**config.mk**
```make
export PLATFORM = ihp-sg13g2
export DESIGN_NAME = cond_logic
export DESIGN_NICKNAME = d
export VERILOG_FILES = /design/src/rtl/cond_logic.sv
export SDC_FILE = /design/constraint.sdc
export NUM_CORES = 1
export LEC_CHECK = 0
export ABC_CLOCK_PERIOD_IN_PS = 1100
export BUFFER_PORTS_ARGS = -buffer_cell sg13g2_buf_2
export CORE_AREA = 18 18 81 84
export DETAILED_ROUTE_END_ITERATION = 10
export DIE_AREA = 0 0 99 102
export SLEW_MARGIN = 20
export SYNTH_ARGS = -nofsm -noshare
export SYNTH_HDL_FRONTEND = slang
export SYNTH_SLANG_ARGS = --single-unit
export TNS_END_PERCENT = 1
```
**constraint.sdc**
```tcl
create_clock -name clk -period 1.1 [get_ports clk]
set_input_delay 0.055 -clock clk [delete_from_list [all_inputs] [get_ports clk]]
set_output_delay 0.055 -clock clk [all_outputs]
set_load 0.02 [all_outputs]
```
**src/rtl/cond_logic.sv**
```systemverilog
// cond_logic: conditional-execution and status-flag unit for the multicycle core.
// Holds the N/Z/C/V flags written from the ALU, evaluates the instruction condition
// field against them, and gates the controller's PC/register/memory write strobes.
// Optional sticky overflow flag Q is built when COND_LOGIC_QFLAG_EN is defined;
// otherwise Q is tied low and QClear is ignored.
module cond_logic (
    input  logic       clk,
    input  logic       reset,
    input  logic [3:0] Cond,
    input  logic       Negative,
    input  logic       Zero,
    input  logic       Carry,
    input  logic       Overflow,
    input  logic [1:0] FlagW,
    input  logic       CondLatch,
    input  logic       Flush,
    input  logic       PCS,
    input  logic       NextPC,
    input  logic       RegW,
    input  logic       MemW,
    input  logic       QClear,
    output logic       PCWrite,
    output logic       RegWrite,
    output logic       MemWrite,
    output logic       CondEx,
    output logic [3:0] Flags,
    output logic       Q
);

    // Condition field encodings
    localparam logic [3:0] COND_EQ = 4'h0;
    localparam logic [3:0] COND_NE = 4'h1;
    localparam logic [3:0] COND_CS = 4'h2;
    localparam logic [3:0] COND_CC = 4'h3;
    localparam logic [3:0] COND_MI = 4'h4;
    localparam logic [3:0] COND_PL = 4'h5;
    localparam logic [3:0] COND_VS = 4'h6;
    localparam logic [3:0] COND_VC = 4'h7;
    localparam logic [3:0] COND_HI = 4'h8;
    localparam logic [3:0] COND_LS = 4'h9;
    localparam logic [3:0] COND_GE = 4'hA;
    localparam logic [3:0] COND_LT = 4'hB;
    localparam logic [3:0] COND_GT = 4'hC;
    localparam logic [3:0] COND_LE = 4'hD;

    // Stored flags, split so the N/Z and C/V halves update independently
    logic [1:0] nz_q, nz_d;
    logic [1:0] cv_q, cv_d;
    logic       cond_ex_reg_q, cond_ex_reg_d;
    logic       cond_ex;

    logic flag_n, flag_z, flag_c, flag_v;
    assign {flag_n, flag_z} = nz_q;
    assign {flag_c, flag_v} = cv_q;

    // Evaluate the condition field against the currently stored flags
    always_comb begin
        // NOTE: default first so every path assigns cond_ex and no latch is inferred.
        cond_ex = 1'b1;
        case (Cond)
            COND_EQ: cond_ex = flag_z;
            COND_NE: cond_ex = ~flag_z;
            COND_CS: cond_ex = flag_c;
            COND_CC: cond_ex = ~flag_c;
            COND_MI: cond_ex = flag_n;
            COND_PL: cond_ex = ~flag_n;
            COND_VS: cond_ex = flag_v;
            COND_VC: cond_ex = ~flag_v;
            COND_HI: cond_ex = flag_c & ~flag_z;
            COND_LS: cond_ex = ~flag_c | flag_z;
            COND_GE: cond_ex = (flag_n == flag_v);
            COND_LT: cond_ex = (flag_n != flag_v);
            COND_GT: cond_ex = ~flag_z & (flag_n == flag_v);
            COND_LE: cond_ex = flag_z | (flag_n != flag_v);
            default: cond_ex = 1'b1;  // AL, and 0xF treated as always
        endcase
    end

    // Next-state for flags and the latched condition; a failed condition blocks flag writes
    always_comb begin
        nz_d          = nz_q;
        cv_d          = cv_q;
        cond_ex_reg_d = cond_ex_reg_q;
        if (FlagW[1] && cond_ex) nz_d = {Negative, Zero};
        if (FlagW[0] && cond_ex) cv_d = {Carry, Overflow};
        // Flush wins; the latched value uses cond_ex from the pre-update flags
        if (Flush)          cond_ex_reg_d = 1'b0;
        else if (CondLatch) cond_ex_reg_d = cond_ex;
    end

    // State registers; async reset also discards a pending latched condition at once
    always_ff @(posedge clk or posedge reset) begin
        if (reset) begin
            nz_q          <= 2'b00;
            cv_q          <= 2'b00;
            cond_ex_reg_q <= 1'b0;
        end else begin
            // NOTE: non-blocking so every flop samples the pre-edge values of the others.
            nz_q          <= nz_d;
            cv_q          <= cv_d;
            cond_ex_reg_q <= cond_ex_reg_d;
        end
    end

`ifdef COND_LOGIC_QFLAG_EN
    logic q_q, q_d;

    // Sticky overflow: set wins over a simultaneous clear
    always_comb begin
        q_d = q_q;
        if (Overflow && FlagW[0] && cond_ex) q_d = 1'b1;
        else if (QClear)                     q_d = 1'b0;
    end

    // Sticky overflow register
    always_ff @(posedge clk or posedge reset) begin
        if (reset) q_q <= 1'b0;
        else       q_q <= q_d;
    end

    assign Q = q_q;
`else
    // Feature compiled out: QClear has no effect
    logic unused_qclear;
    assign unused_qclear = QClear;
    assign Q = 1'b0;
`endif

    // Write gating is purely combinational; NextPC bypasses the gate so fetch never stalls
    assign PCWrite  = NextPC | (PCS & cond_ex_reg_q);
    assign RegWrite = RegW & cond_ex_reg_q;
    assign MemWrite = MemW & cond_ex_reg_q;
    assign CondEx   = cond_ex;
    assign Flags    = {nz_q, cv_q};

endmodule

```
==> results.tsv <==
stage	metric	value	unit
pwr	combPwrFrac	51.3	%
pwr	power.share.clock	10.0	%
yosys	syn_area	773	um^2
timing	tns	-0.101	ns
timing	setup_slack	-0.0347	ns
floorplan	die_h	102	um
yosys	syn_nets	74	
floorplan	taps	0	
route	ant_nets	0	
timing	setup_viol	5	
final_layout	nNetsFinal	111	
yosys	syn_inst	55	
pwr	p_int	673	uW
clock_tree	cts_root_buffer	buf_2	
pwr	p_sw	328	uW
timing	hold_viol	0	
pwr	p_per_area	914	nW/um^2
clock_tree	cts_buffers	3	
clock_tree	cts_num_sinks	5	
clock_tree	cts_hold_buffers	0	
yosys	synth.avg_cell_area	14.1	um^2
global_routing	grt_pass1_wl	3190	um
placement	hpwl	1750	um
hold_path	worstHoldStart	CondLatch	
pwr	peakVddDrop	8.89	mV
placement	dpl_cell_area	1030	um^2
pwr	switching_share	32.8	%
timing	worst_clock_skew	0.00168	ns
yosys	synth_seq_area_share	31.7	%
critical_path	worstPathRequired	1.13	ns
yosys	synth_top_area_share	31.7	%
global_routing	grt_overflow_total	0	
route	route.detailed.drc	0	
placement	gp_congestion	0.520	
floorplan	core	4010	um^2
timing	relSlewSlack	90.2	%
route	viasPerCell	5.15	
final_layout	nFillCells	296	
clock_tree	cts_buffer_depth	2	
outcome	violations	negative setup slack	
route	vias	469	
critical_path	end_kind	register	
route	routedWlPerCell	21.8	um
critical_path	timing.reg2reg.worst_path_depth	5	
global_routing	grt_max_degree	7	
hold_path	hold_path_end	cond_ex_reg_q	
yosys	synth_top_area_cell	dfrbpq_1	
hold_path	hp-class	in -> reg	
yosys	netlist_top_cells_area	dfrbpq_1 (32%), mux2_1 (14%), a21oi_1 (8.2%), xnor2_1 (7.5%), a221oi_1 (5.6%)	
yosys	yosysWarnings	1	
timing	layout_min_cycle_time	1.13	ns
floorplan	rows	17	
critical_path	rrSetupSlack	-0.03	ns
clock_tree	clkTransAtPathRegs	0.04	ns
timing	drv_fanout	0	
critical_path	timing.rr.start	cv_q[0]	
floorplan	io_pins	28	
clock_tree	cts_tree	built	
final_layout	n_antenna_cell	0	
global_routing	grt_usage	2.95	%
pwr	p_seq_share	38.7	%
timing	tightestPinTransition	0.245	ns
global_routing	antenna_found_initial	0	
route	drt_iter0_markers	18	
yosys	synthTopCellsByCount	a21oi_1 (7), inv_1 (6), mux2_1 (6)	
floorplan	die_area	10100	um^2
final_layout	stdcell_area	1100	um^2
timing	drv_slew	0	
floorplan	die_width	99	um
yosys	synthMostInstantiatedCell	a21oi_1	
global_routing	grt_pass1_vias	528	
yosys	synth_cell_type_count	21	
critical_path	crit_fanout	3	
critical_path	cp-start-kind	register	
route	routed_wl	1980	um
critical_path	cp.arrival	1.16	ns
final_layout	syn2layout_area_growth	41.8	%
clock_tree	htree_levels	1	
placement	port_buffers	25	
timing	fmax	881	MHz
final_layout	drive_above_1_share	39.6	%
pwr	p_leak	0.184	uW
critical_path	rr_endpoint	nz_q[1]	
yosys	synth_seq_cells	5	
timing	rsz0062_at_grt	true	
critical_path	worstSetupPathType	reg -> reg	
floorplan	start_util	19.3	%
yosys	synth-main-ff-cell	dfrbpq_1	
run	max_cap_viol_count	0	
route	drtPass1Iterations	4	
outcome	run_status	finished, violations left	
clock_tree	clk_latency	0.14	ns
timing	min_period_over_period	103	%
hold_path	hold_path_depth	2	
[how the worst max path moves through the flow]
stage	from	endpoint	slack, ns	depth (start not counted)
final	cv_q[0]	nz_q[1]	-0.03	5
after global routing	cv_q[0]	cv_q[0]	-0.14	6
after CTS	cv_q[0]	CondEx	-0.04	6
after detailed placement	nz_q[1]	cv_q[0]	-0.04	5
after global placement	nz_q[1]	nz_q[1]	-0.02	5
after floorplan	nz_q[0]	cv_q[1]	0.007	5
[critical path, stage by stage, from the launching register on]
cell      delay (ns)
dfrbpq_2        0.20
xnor2_1         0.12
xnor2_1         0.15
a21oi_1         0.09
a221oi_1        0.25
mux2_1          0.21
[layer usage]
| metal | vias up | routed length, um | part of all wire, % | global-route usage, % |
|---|---|---|---|---|
| Metal1 | 262 | - | - | - |
| Metal2 | 199 | 1080 | 54 | 7.15 |
| Metal3 | 8 | 860 | 43 | 4.72 |
| Metal4 | 0 | 41 | 2.1 | 0.188 |
| Metal5 | - | 0 | 0 | 0 |
[power groups by stage]
stage	registers (uW)	logic (uW)	clock network (uW)
after floorplan	436	260	0
after CTS	388	518	105
after detailed placement	390	501	0
final	388	513	100
after global routing	393	572	114
after global placement	387	494	0
[cells in the final DEF (no fill, tap or decap)]
master / synthesis / layout
a22oi_1: 1 / 1
xnor2_1: 4 / 4
and2_2: 1 / 1
buf_1: 1 / 6
tielo: 1 / 1
nand3_1: 2 / 2
o21ai_1: 1 / 1
nand2_1: 4 / 4
mux2_1: 6 / 6
a21oi_2: 0 / 1
inv_1: 6 / 7
nand2b_1: 1 / 1
dfrbpq_1: 5 / 3
and2_1: 2 / 2
nor2b_1: 3 / 3
nor2_1: 2 / 2
buf_2: 1 / 31
a221oi_1: 3 / 3
dfrbpq_2: 0 / 2
a21o_1: 1 / 1
mux2_2: 1 / 1
a21oi_1: 7 / 6
nor3_1: 2 / 2
[registers in the layout, indices dropped and copies added (netlist names)]
register	flops
cond_ex_reg_q	1
cv_q	2
nz_q	2
[cells by family (layout without fill, tap and decap cells)]
| kind of cell | after synthesis | count (layout) | synth area share [%] |
|---|---|---|---|
| multiplexers | 7 | 7 | 16.7 |
| buffers and inverters | 8 | 44 | 6.34 |
| other | 1 | 1 | 0.939 |
| XOR/XNOR | 4 | 4 | 7.51 |
| AND/OR/NAND/NOR | 17 | 17 | 18.8 |
| flip-flops | 5 | 5 | 31.7 |
| AO/OA/AOI/OAI | 13 | 13 | 18.1 |
[through the flow]
stage | setup WS, ns | hold WS, ns | total power (uW) | util (%) | cells
5_1_grt | -0.141 | 0.0465 | 1080 | 27.3 | 91
4_1_cts | -0.0366 | 0.0498 | 1010 | 27.1 | 91
2_1_floorplan | 0.00747 | 0.126 | 697 | - | 55
3_3_place_gp | -0.0185 | 0.197 | 881 | 25.7 | 84
6_report | -0.0347 | 0.0542 | 1000 | 27.3 | 91
3_5_place_dp | -0.0446 | 0.199 | 891 | 25.7 | 84
[layout make-up]
class	instances	area [um^2]	share of cell area (%)
clock buffer	3	27.2	2.48
clock inverter	1	5.44	0.497
inverter	6	32.7	2.98
multi-input combinational	41	477	43.5
sequential	5	249	22.7
tie	1	7.26	0.662
timing repair buffer	34	298	27.2
[what timing repair did]
item | in CTS | in global routing
setup buffers | 3 | 0
endpoints found under the hold margin | 0 | 0
gates resized for setup | 0 | 2
pin swaps | 9 | 0
setup endpoints to repair | 5 | 6
Note: power is estimated with default switching activity, not from simulation.
